==> config.mk <==
export PLATFORM = asap7
export DESIGN_NAME = method_test_sequencer_flat
export DESIGN_NICKNAME = d
export VERILOG_FILES = /design/src/rtl/method_test_sequencer_if.sv /design/src/rtl/method_test_sequencer.sv /design/src/flat_wrapper.sv
export SDC_FILE = /design/constraint.sdc
export NUM_CORES = 1
export LEC_CHECK = 0
export BUFFER_PORTS_ARGS = -buffer_cell BUFx2_ASAP7_75t_R
export CORE_MARGIN = 0.5
export CORE_UTILIZATION = 45
export CORNER = WC
export CTS_BUF_LIST = BUFx2_ASAP7_75t_R BUFx4_ASAP7_75t_R BUFx8_ASAP7_75t_R
export DETAILED_ROUTE_END_ITERATION = 10
export PLACE_DENSITY = 0.71
export SKIP_CTS_REPAIR_TIMING = 1
export SLEW_MARGIN = 20
export SYNTH_ARGS = -nofsm -noshare
export SYNTH_HDL_FRONTEND = slang
export SYNTH_SLANG_ARGS = --single-unit
==> constraint.sdc <==
# times in ps, capacitances in fF
create_clock -name clk -period 525 [get_ports clk]
set_input_delay 26.25 -clock clk [delete_from_list [all_inputs] [get_ports clk]]
set_output_delay 26.25 -clock clk [all_outputs]
set_load 2 [all_outputs]
==> src/rtl/method_test_sequencer_if.sv <==
// ----------------------------------------------------------------------------
// method_test_sequencer_if
// Request/busy/return handshake bundle between the test sequencer and the
// generated design's test-method ports. There is one channel per test method.
//
//   test_req    : one-hot method request from the sequencer
//   test_busy   : method busy from the generated design
//   test_return : method boolean return, valid once busy falls after a run
//
// Modports:
//   master - the sequencer side (drives test_req)
//   slave  - the generated-design side (drives test_busy / test_return)
// ----------------------------------------------------------------------------
interface method_test_sequencer_if #(
  parameter int NUM_TESTS = 4
);
  logic [NUM_TESTS-1:0] test_req;
  logic [NUM_TESTS-1:0] test_busy;
  logic [NUM_TESTS-1:0] test_return;

  modport master (
    output test_req,
    input  test_busy,
    input  test_return
  );

  modport slave (
    input  test_req,
    output test_busy,
    output test_return
  );
endinterface

==> src/rtl/method_test_sequencer.sv <==
// ----------------------------------------------------------------------------
// method_test_sequencer
// Runs up to NUM_TESTS generated test methods one after another through their
// req/busy/return handshake. A per-test cycle timeout is applied, and
// pass/fail/timeout results are collected into a single done/pass summary.
//
// Ports:
//   clk          : system clock
//   reset        : asynchronous, active-low reset
//   start        : starts a sequence; only sampled while idle
//   enable_mask  : tests to run, captured at start
//   tif          : handshake to the generated design (master side)
//   busy         : sequence in progress
//   done         : sequence complete, held until the next start
//   pass         : valid with done; all enabled tests returned 1, none timed out
//   fail_mask    : bit i set when test i returned 0
//   timeout_mask : bit i set when test i timed out
//   cur_test     : index of the test in progress
// ----------------------------------------------------------------------------
module method_test_sequencer #(
  parameter int NUM_TESTS    = 4,
  parameter int TIMEOUT_W    = 28,
  parameter int TIMEOUT      = 200000000,
  parameter int SETTLE       = 4,
  parameter bit STOP_ON_FAIL = 1'b0
) (
  input  logic                     clk,
  input  logic                     reset,
  input  logic                     start,
  input  logic [NUM_TESTS-1:0]     enable_mask,
  method_test_sequencer_if.master  tif,
  output logic                     busy,
  output logic                     done,
  output logic                     pass,
  output logic [NUM_TESTS-1:0]     fail_mask,
  output logic [NUM_TESTS-1:0]     timeout_mask,
  output logic [3:0]               cur_test
);

  localparam logic [2:0] S_IDLE      = 3'd0;
  localparam logic [2:0] S_SCAN      = 3'd1;
  localparam logic [2:0] S_ISSUE     = 3'd2;
  localparam logic [2:0] S_WAIT_ACK  = 3'd3;
  localparam logic [2:0] S_WAIT_DONE = 3'd4;
  localparam logic [2:0] S_SETTLE    = 3'd5;
  localparam logic [2:0] S_FINISH    = 3'd6;

  localparam int IDX_W    = (NUM_TESTS > 1) ? $clog2(NUM_TESTS) : 1;
  localparam int SETTLE_W = (SETTLE > 1) ? $clog2(SETTLE) : 1;

  localparam logic [IDX_W-1:0]     IDX_LAST    = IDX_W'(NUM_TESTS - 1);
  // The settle state always lasts at least one cycle, so SETTLE=0 and
  // SETTLE=1 behave the same.
  localparam logic [SETTLE_W-1:0]  SETTLE_LAST = (SETTLE > 0) ? SETTLE_W'(SETTLE - 1) : '0;
  // A test times out in the wait cycle whose increment would bring the
  // counter to TIMEOUT, so exactly TIMEOUT wait cycles are allowed.
  localparam logic [TIMEOUT_W-1:0] TMO_LAST    = TIMEOUT_W'(TIMEOUT - 1);
  localparam logic [TIMEOUT_W-1:0] TMO_MAX     = TIMEOUT_W'(TIMEOUT);

  logic [2:0]           state;
  logic [NUM_TESTS-1:0] en_q;
  logic [TIMEOUT_W-1:0] tmo_cnt;
  logic [SETTLE_W-1:0]  settle_cnt;

  logic [IDX_W-1:0]     idx;
  logic [NUM_TESTS-1:0] cur_onehot;
  logic                 cur_en;
  logic                 cur_busy;
  logic                 cur_ret;
  logic                 last_idx;
  logic                 any_bad;

  assign idx        = cur_test[IDX_W-1:0];
  assign cur_onehot = NUM_TESTS'(1) << idx;
  assign cur_en     = en_q[idx];
  assign cur_busy   = tif.test_busy[idx];
  assign cur_ret    = tif.test_return[idx];
  assign last_idx   = (idx == IDX_LAST);
  assign any_bad    = |(fail_mask | timeout_mask);

  // NOTE: test_req is decoded straight from the state register with a full
  // ternary (no incomplete if), so no latch is possible and it drops the
  // instant reset clears the state, without waiting for a clock edge.
  assign tif.test_req = ((state == S_ISSUE) || (state == S_WAIT_ACK)) ? cur_onehot : '0;

  // NOTE: every register, including the counters and the captured mask, is
  // cleared by the asynchronous reset; there is no memory array here, so
  // nothing is left to power up unknown.
  always_ff @(posedge clk or negedge reset) begin
    if (!reset) begin
      state        <= S_IDLE;
      en_q         <= '0;
      tmo_cnt      <= '0;
      settle_cnt   <= '0;
      busy         <= 1'b0;
      done         <= 1'b0;
      pass         <= 1'b0;
      fail_mask    <= '0;
      timeout_mask <= '0;
      cur_test     <= '0;
    end else begin
      // NOTE: state is updated with non-blocking assignments only, so each
      // branch below reads the values from before this clock edge.
      case (state)
        S_IDLE: begin
          if (start) begin
            en_q         <= enable_mask;
            fail_mask    <= '0;
            timeout_mask <= '0;
            done         <= 1'b0;
            pass         <= 1'b0;
            busy         <= 1'b1;
            cur_test     <= '0;
            state        <= S_SCAN;
          end
        end

        S_SCAN: begin
          if (cur_en) begin
            state <= S_ISSUE;
          end else if (last_idx) begin
            state <= S_FINISH;
          end else begin
            cur_test <= cur_test + 4'd1;
          end
        end

        S_ISSUE: begin
          tmo_cnt <= '0;
          state   <= S_WAIT_ACK;
        end

        S_WAIT_ACK, S_WAIT_DONE: begin
          if (tmo_cnt != TMO_MAX) begin
            tmo_cnt <= tmo_cnt + 1'b1;
          end
          // Completion is checked before the timeout, so a busy fall in
          // the last allowed cycle still counts as a real result.
          if ((state == S_WAIT_DONE) && !cur_busy) begin
            if (!cur_ret) begin
              fail_mask[idx] <= 1'b1;
            end
            settle_cnt <= '0;
            state      <= S_SETTLE;
          end else if (tmo_cnt == TMO_LAST) begin
            timeout_mask[idx] <= 1'b1;
            settle_cnt        <= '0;
            state             <= S_SETTLE;
          end else if ((state == S_WAIT_ACK) && cur_busy) begin
            state <= S_WAIT_DONE;
          end
        end

        S_SETTLE: begin
          if (settle_cnt == SETTLE_LAST) begin
            if ((STOP_ON_FAIL && any_bad) || last_idx) begin
              state <= S_FINISH;
            end else begin
              cur_test <= cur_test + 4'd1;
              state    <= S_SCAN;
            end
          end else begin
            settle_cnt <= settle_cnt + 1'b1;
          end
        end

        S_FINISH: begin
          done  <= 1'b1;
          busy  <= 1'b0;
          pass  <= ~any_bad;
          state <= S_IDLE;
        end

        default: begin
          state <= S_IDLE;
        end
      endcase
    end
  end

endmodule
==> src/flat_wrapper.sv <==
// flat-port wrapper written by rule: the top's interface ports become plain ports
module method_test_sequencer_flat 
#(
  parameter int NUM_TESTS    = 4,
  parameter int TIMEOUT_W    = 28,
  parameter int TIMEOUT      = 200000000,
  parameter int SETTLE       = 4,
  parameter bit STOP_ON_FAIL = 1'b0
)
  (clk, reset, start, enable_mask, busy, done, pass, fail_mask, timeout_mask, cur_test, tif_test_req, tif_test_busy, tif_test_return);
  method_test_sequencer_if #(.NUM_TESTS(NUM_TESTS)) tif_i ();
  input  logic clk;
  input  logic reset;
  input  logic start;
  input  logic [NUM_TESTS-1:0] enable_mask;
  output logic busy;
  output logic done;
  output logic pass;
  output logic [NUM_TESTS-1:0] fail_mask;
  output logic [NUM_TESTS-1:0] timeout_mask;
  output logic [3:0] cur_test;
  output wire logic [$bits(tif_i.test_req)-1:0] tif_test_req;
  input wire logic [$bits(tif_i.test_busy)-1:0] tif_test_busy;
  input wire logic [$bits(tif_i.test_return)-1:0] tif_test_return;
  assign tif_test_req = tif_i.test_req;
  assign tif_i.test_busy = tif_test_busy;
  assign tif_i.test_return = tif_test_return;
  method_test_sequencer #(.NUM_TESTS(NUM_TESTS), .TIMEOUT_W(TIMEOUT_W), .TIMEOUT(TIMEOUT), .SETTLE(SETTLE), .STOP_ON_FAIL(STOP_ON_FAIL)) u_core (.clk(clk), .reset(reset), .start(start), .enable_mask(enable_mask), .tif(tif_i), .busy(busy), .done(done), .pass(pass), .fail_mask(fail_mask), .timeout_mask(timeout_mask), .cur_test(cur_test));
endmodule
* Yosys cells after proc, flatten, opt, wreduce, memory -nomap -nowiden
Index checks and enable logic that the tools add are counted.
Operators by class: muxes and demuxes 40, $add $sub $neg 3, shift operators 1, eq/ne operators 22, order comparisons 2, reduce and logical (&&, ||, !) cells 21, bitwise gates (word level) 4
Operators with widths (number):
- $pmux W28 S2 | 1
- $mux W4 | 9
- $add A28 B1 Y28 const B | 1
- $eq A28 B28 Y1 const B | 1
- $mux W28 | 1
- $ne A28 B28 Y1 const B | 1
- $mux W3 | 8
- $pmux W4 S2 | 2
- $reduce_and A4 Y1 | 4
- $pmux W3 S5 | 1
- $or A4 B4 Y4 | 3
- $pmux W4 S3 | 1
- $ne A2 B2 Y1 const B | 5
- $eq A3 B3 Y1 const B | 3
- $ne A2 B1 Y1 const B | 4
- $reduce_bool A2 Y1 | 4
- $bmux W1 S2 | 3
- $eq A3 B2 Y1 const B | 2
- $mux W1 | 6
- $mux W2 | 3
- $ne A3 B1 Y1 const B | 2
- $pmux W1 S2 | 3
- $reduce_and A2 Y1 | 3
- $add A4 B1 Y4 const B | 1
- other kinds (18) | 21
Word-level totals: output and inout bits 19, logic and storage cells 103, flip-flop bits (word level) 52, input port bits 15

* Logic depth before layout (Yosys ltp)
Gate-level depths: netlist of the first run.
depth after elaboration 8, depth in mapped cells 10, mapped depth without buffers 6

* Least setup slack after synthesis of the first run
OpenSTA, ideal clock, no wires.
kind flip-flop to flip-flop, start point register u_core.tmo_cnt[1], end point register u_core.timeout_mask[1], data arrival time 453.5 ps, data required time 487.0 ps, buffers on the path 0, path slack 33.5 ps, clock period less this slack 491.5 ps, setup time 38.0 ps, cell stages (with the launch flop) 7, cell sequence DFFASRHQNx1 > OR4x2 > OR4x1 > OR4x1 > AND2x4 > OR4x1 > AOI21x1
Between the ends: word-level cells in the longest chain between the ends 3
RTL lines:
- start, declared | RTL line method_test_sequencer.sv:62 | logic [TIMEOUT_W-1:0] tmo_cnt;
- start signal, assigned | RTL line method_test_sequencer.sv:135 | tmo_cnt <= tmo_cnt + 1'b1;
- $eq A28 B28 Y1 | RTL line method_test_sequencer.sv:145 | end else if (tmo_cnt == TMO_LAST) begin
- $ne A2 B1 Y1 (no line)
- $reduce_and A4 Y1 (no line)
- end signal, assigned | RTL line method_test_sequencer.sv:99 | timeout_mask <= '0;
- end signal, assigned | RTL line method_test_sequencer.sv:109 | timeout_mask <= '0;
- end signal, assigned by index | RTL line method_test_sequencer.sv:146 | timeout_mask[idx] <= 1'b1;
- end, declared | RTL line method_test_sequencer.sv:36 | output logic [NUM_TESTS-1:0] timeout_mask,
Every way passes these cells. A chain may end at the register's enable or synchronous reset.

* Worst setup path after layout of the first run
start point register u_core.tmo_cnt[0], end point register u_core.timeout_mask[2]
Same word-level chain as after synthesis.

==> metrics, run 1 <==
GRT overflow 0; worst-path cell chain OR4x2 -> OR4x1 -> OR4x1 -> AND2x4 -> OR4x1 -> AOI21x1; Seq pwr share 0.307; Rows 37; DR DRC count 0; static leakage 0.551 µW; pwr dens 7110 nW/µm²; gr usage total 0.0876; final-report max-slew violation count 0; M2 wire length 329 µm; dpl ws 25.2 ps; worst vdd ir 2.69 mV; IO Count 34; Post-synth top cells DFFASRHQNx1, INVx1, OR3x1, OAI21x1, BUFx2; CP endpoint kind register; Final GP Congestion 0.526; combinational power share 0.584; core area 101 µm²; Avg Inst Size Synth 0.139 µm²; die width 11.1 µm; Pint 220 µW; NumNets Final 455; Hold WC Path Type in -> async; Setup CP Type reg -> reg; full die area 124 µm²; CP required 576 ps; H-tree levels 2; clk buf depth 2; Placement Cell Area 52.8 µm²; delay of the slowest critical-path stage 129 ps; headroom to the max-slew limit 0.378; Fin. Hold Viols 0; Layout area overhead 18.3%; Crit-path slowest cell DFFASRHQNx1; Syn Std Cell Area 46.3 µm²; Yosys cell types 39; HPWL Detailed 624 µm; starting density of the core 0.459; setup violation total in the final timing report 0; M3 Routed Length 446 µm; Die Height 11.1 µm; clk sinks 52; Max Fclk 1970 MHz; worst slew pin tran 199 ps; cell with the most instances after synthesis DFFASRHQNx1; RSZ-0062 raised after global routing false; post-route cell area 54.8 µm²; post-synthesis instance total 333; worst hold margin 26.7 ps; global-route wire length before repair 1.42 mm; Seq/Total Area, Yosys 0.426; outcome finished clean; CTS tree done; ant diodes 0; Final Cycle Share 0.969; Main synth FF type DFFASRHQNx1; worst-path fanout max 5; DRT Pass-1 Iters 4; synthesized flop and latch total 52; clk_skew 11.8 ps; top cells by area, synth DFFASRHQNx1, OAI21x1, OR3x1; number of DRC markers in iteration 0 50; number of global-route vias before repair 3170; CTS root buf BUFx2; Post-synth ARST share 1.00; post-DR wirelength/cell 1.66 µm; share of cells above drive strength 1 0.338; area leader, netlist DFFASRHQNx1; total power 390 µW; via count 3400; setup slack after layout 16.1 ps; Skew-Pair Late Insertion Delay 88 ps; WL M4 60 µm; FILL cells 528; largest net degree at the start of global routing 35; Routed Antenna Nets 0; worst path arrival time 560 ps; Vias/cell 6.60; Yosys warnings 1; CP startpoint kind register; switching power 169 µW; clock share of power 0.109; setup TNS 0 ps; CP most frequent cell OR4x1; Worst-path clk slew 68 ps; switch share 0.433; TritonCTS Buffers 5; top cell type's share of synthesized area 0.426; I/O Buffers 33; Routed WL 855 µm; max cap viols 0; crit path time final 509 ps
==> cell type report <==
| type | count | area (µm²) | share of cell area |
|---|---|---|---|
| clock buffer | 7 | 0.612 | 0.0112 |
| clock inverter | 1 | 0.0875 | 0.00160 |
| inverter | 34 | 1.53 | 0.0279 |
| multi-input combinational | 217 | 22.6 | 0.413 |
| sequential | 52 | 19.7 | 0.360 |
| tap | 74 | 2.16 | 0.0394 |
| tie | 52 | 2.27 | 0.0415 |
| timing repair buffer | 78 | 5.79 | 0.106 |
==> stage by stage <==
| stage | util | std cells |
|---|---|---|
| 5_1_grt | 0.543 | 515 |
| 4_1_cts | 0.530 | 497 |
| 6_report | 0.543 | 515 |
| 3_5_place_dp | 0.523 | 489 |
| 2_1_floorplan | - | 384 |
| 3_3_place_gp | 0.523 | 489 |
==> path summary, 6_finish.rpt <==
| path | cells past startpoint | startpoint | to | slack, ps |
|---|---|---|---|---|
| max | 6 | u_core.tmo_cnt[0] | u_core.timeout_mask[2] | 16 |
| min | 5 | reset | u_core.tmo_cnt[2] | 27 |
| max reg2reg | 6 | u_core.tmo_cnt[0] | u_core.timeout_mask[2] | 16 |
| min reg2reg | 1 | u_core.done | u_core.done | 82 |
| max in group asynchronous | 5 | reset | u_core.tmo_cnt[4] | 400 |
| min in group clk | 5 | start | u_core.fail_mask[2] | 28 |
==> power groups by stage <==
stage / clock network, µW / logic (µW) / registers, µW
floorplan: 0 / 193 / 117
global route: 46.5 / 239 / 121
detailed placement: 0 / 221 / 122
finish: 42.6 / 228 / 120
CTS: 43.6 / 222 / 120
global placement: 0 / 219 / 122
==> kinds of logic (layout without fill, tap and decap cells) <==
kind of cell | Yosys count | in the layout | share of synthesized area
AO/OA/AOI/OAI | 81 | 81 | 0.208
AND/OR/NAND/NOR | 131 | 131 | 0.263
buffers and inverters | 63 | 120 | 0.0847
XOR/XNOR | 5 | 5 | 0.0173
other | 1 | 52 | 0.000945
flip-flops | 52 | 52 | 0.426
==> per-layer routing <==
| metal | global-route usage | part of all wire | vias to the layer above |
|---|---|---|---|
| M7 | 0 | 0 | - |
| M6 | 0 | 0 | 0 |
| M5 | 0.0217 | 0.022 | 0 |
| M4 | 0.0206 | 0.070 | 23 |
| M3 | 0.185 | 0.52 | 169 |
| M2 | 0.199 | 0.38 | 1892 |
| M1 | - | - | 1316 |
==> flip-flops by register name (all words and copies together), names as in the netlist <==
signal / count
u_core.busy: 1
u_core.settle_cnt: 2
u_core.en_q: 4
u_core.pass: 1
u_core.fail_mask: 4
u_core.timeout_mask: 4
u_core.done: 1
u_core.cur_test: 4
u_core.state: 3
u_core.tmo_cnt: 28
==> layout by cell type, fill, tap and decap left out, drive strengths merged, types with 2 or more instances in the layout <==
cell type	instances
AO21	12
NOR2	17
AO211	2
OR2	11
AO32	2
BUF	85
OR4	16
OR3	30
OR5	2
NAND2	14
OA21	10
XOR2	4
AND2	13
AND3	17
AND5	2
AOI21	10
AND4	7
TIEHI	52
DFFASRHQN	52
INV	35
NOR3	2
OAI21	24
OA211	14
==> critical path, delay by kind of cell (launching register included) <==
kind            cells  cell delay, ps
compound gates      1              20
flops               1             129
simple gates        5             323
(Power assumes the default switching activity.)
==> run 2, diff against run 1 <==
- ABC_AREA: default -> 1
- PLACE_DENSITY: 0.71 -> 0.7
==> run 2 against run 1 <==
Net effect: largest power group unchanged; sequential cell count unchanged; sequential power down 5%; final area up 26%; synthesized cell count up 46%; sequential share of layout area down 7.5 points; final cell count up 33%; critical endpoint is now u_core.tmo_cnt[5]; clock power up 4%.
==> metrics, run 2 <==
setup slack after layout 38.0 ps (was 16.1 ps); Avg Inst Size Synth 0.123 µm² (was 0.139 µm²); M3 Use GR 0.197 (was 0.185); Hold Startpoint enable_mask[2]; share of cells above drive strength 1 0.210 (was 0.338); setup slack, reg-to-reg 38 ps (was 16 ps); worst vdd ir 2.92 mV (was 2.69 mV); core area 130 µm² (was 101 µm²); Worst-path clk slew 46 ps (was 68 ps); outcome finished clean (unchanged); Yosys warnings 1 (unchanged); number of DRC markers in iteration 0 117 (was 50); crit path time final 487 ps (was 509 ps); dpl ws 45.8 ps (was 25.2 ps); cell with the most instances after synthesis NOR2x1 (was DFFASRHQNx1); crit path to u_core.tmo_cnt[5] (was u_core.timeout_mask[2]); static leakage 0.704 µW (was 0.551 µW); reg-to-reg startpoint u_core.state[2] (was u_core.tmo_cnt[0]); Routed WL 1.17 mm (was 855 µm); Yosys cell types 29 (was 39); most common cell after layout, fill and taps aside NOR2x1 (was BUFx2); CTS root buf BUFx4 (was BUFx2); area leader, netlist DFFASRHQNx1 (unchanged); CP endpoint kind register (unchanged); final-report max-slew violation count 0 (unchanged); number of global-route vias before repair 3996 (was 3170); Most Crowded Layer GR M2 (unchanged); leading cell types in the layout, fill and taps excluded NOR2x1, NAND2x1, BUFx2 (was BUFx2, DFFASRHQNx1, TIEHIx1); NumNets Final 614 (was 455); clk sinks 52 (unchanged); Main synth FF type DFFASRHQNx1 (unchanged); largest net degree at the start of global routing 28 (was 35); Max Fclk 2050 MHz (was 1970 MHz); I/O Buffers 33 (unchanged); ant diodes 0 (unchanged); Die Height 12.6 µm (was 11.1 µm); Hold WC Path Type in -> reg (was in -> async); Worst R2R Path Depth 8 (was 6); RSZ-0062 raised after global routing false (unchanged); Layout area overhead 15.2% (was 18.3%); Vias/cell 6.35 (was 6.60); clk buf depth 2 (unchanged); Routed Antenna Nets 0 (unchanged); DRT Pass-1 Iters 3 (was 4); Fin. Hold Viols 0 (unchanged); CP required 581 ps (was 576 ps); TritonCTS Buffers 5 (unchanged); H-tree levels 2 (unchanged); post-synthesis instance total 487 (was 333); GRT M4 Usage 0.0256 (was 0.0206); setup violation total in the final timing report 0 (unchanged); DR DRC count 0 (unchanged); pwr dens 6510 nW/µm² (was 7110 nW/µm²); HPWL Detailed 928 µm (was 624 µm); die width 12.6 µm (was 11.1 µm); clk_skew 8.09 ps (was 11.8 ps); final core occ 0.531 (was 0.543); Syn Std Cell Area 60.1 µm² (was 46.3 µm²); synthesized flop and latch total 52 (unchanged); worst slew pin tran 177 ps (was 199 ps); Skew-Pair Late Insertion Delay 89 ps (was 88 ps); setup TNS 0 ps (unchanged); M2 GRT Util 0.223 (was 0.199); post-DR wirelength/cell 1.71 µm (was 1.66 µm); worst hold margin 12.6 ps (was 26.7 ps); Top reg by flops u_core.tmo_cnt (unchanged); via count 4335 (was 3400); full die area 158 µm² (was 124 µm²); Setup CP Type reg -> reg (unchanged); crit path from u_core.state[2] (was u_core.tmo_cnt[0]); Seq/Total Area, Yosys 0.328 (was 0.426); worst path arrival time 543 ps (was 560 ps); Worst R2R End u_core.tmo_cnt[5] (was u_core.timeout_mask[2]); CTS tree done (unchanged); gr usage total 0.0952 (was 0.0876); Final GP Congestion 0.551 (was 0.526); Final Cycle Share 0.928 (was 0.969); Post-synth ARST share 1.00 (unchanged); CP startpoint kind register (unchanged); global-route wire length before repair 1.95 mm (was 1.42 mm); Rows 42 (was 37); top cells by area, synth DFFASRHQNx1, NOR2x1, NAND2x1 (was DFFASRHQNx1, OAI21x1, OR3x1); GRT overflow 0 (unchanged); headroom to the max-slew limit 0.448 (was 0.378); Post-synth top cells NOR2x1, NAND2x1, INVx1, OAI21x1, DFFASRHQNx1 (was DFFASRHQNx1, INVx1, OR3x1, OAI21x1, BUFx2); starting density of the core 0.461 (was 0.459); top cell type's share of synthesized area 0.328 (was 0.426); flip-flop count of the largest register after layout 28 (unchanged); worst-path fanout max 13 (was 5); max cap viols 0 (unchanged); IO Count 34 (unchanged)
## run 2: cell count changes after synthesis, sizes merged, moves of 13 or more
cell	delta
INV	+35
NAND3	+16
OR4	-16
OA211	-14
OR3	-26
NAND2	+68
OAI21	+29
BUF	-13
NOR2	+64
## run 2: cell type report
| cell class | instances | area [µm²] |
|---|---|---|
| fill | 696 | 61.2 |
| multi-input combinational | 349 | 35.9 |
| sequential | 52 | 19.7 |
| timing repair buffer | 70 | 5.19 |
| inverter | 69 | 3.09 |
| tap | 84 | 2.45 |
| tie | 52 | 2.27 |
| clock buffer | 5 | 0.510 |
| clock inverter | 2 | 0.146 |
## run 2: metrics by stage
| stage | area, µm² | total power (µW) | std cells |
|---|---|---|---|
| after floorplan | 62.4 | 361 | 538 |
| after global placement | 67.7 | 405 | 664 |
| after detailed placement | 67.7 | 408 | 664 |
| after CTS | 68.4 | 453 | 671 |
| after global routing | 69.3 | 475 | 683 |
| final | 69.3 | 451 | 683 |
## run 2: logic make-up (layout without fill, tap and decap cells)
| group | count (synthesis) | count (layout) | synth area share |
|---|---|---|---|
| other | 1 | 52 | 0.000727 |
| AOI/OAI and AO/OA | 110 | 110 | 0.209 |
| xor gates and xnor gates | 7 | 7 | 0.0187 |
| DFF | 52 | 52 | 0.328 |
| buffers and inverters | 85 | 146 | 0.0744 |
| and+or+nand+nor | 232 | 232 | 0.370 |
## run 2: worst min-delay path by stage
stage	end	slack [ps]	cells after the start
finish	u_core.en_q[2]	13	4
global route	u_core.en_q[2]	7	4
CTS	u_core.en_q[2]	-42	2
detailed placement	u_core.en_q[2]	63	2
global placement	u_core.en_q[2]	62	2
floorplan	u_core.busy	-2	0
## run 2: critical path, stage by stage (launching register included)
cell and delay (ps):
DFFASRHQNx1 105, BUFx2 50, NAND2x1 29, NOR2x1 47
INVx1 59, NAND2x1 65, BUFx6f 55, NAND2x1 21
AOI21x1 19
## run 2: routing by layer
metal / wire length [µm] / vias up
M7: 0 / -
M6: 0 / 0
M5: 16 / 0
M4: 107 / 11
M3: 604 / 207
M2: 442 / 2403
M1: - / 1714
## run 2: report_power, final
| group | leakage [µW] | switching, µW | total [µW] | internal (µW) |
|---|---|---|---|---|
| registers | 0.102 | 18.7 | 114 | 95.6 |
| clock network | 0.0104 | 29.7 | 44.5 | 14.8 |
| logic | 0.592 | 189 | 292 | 103 |
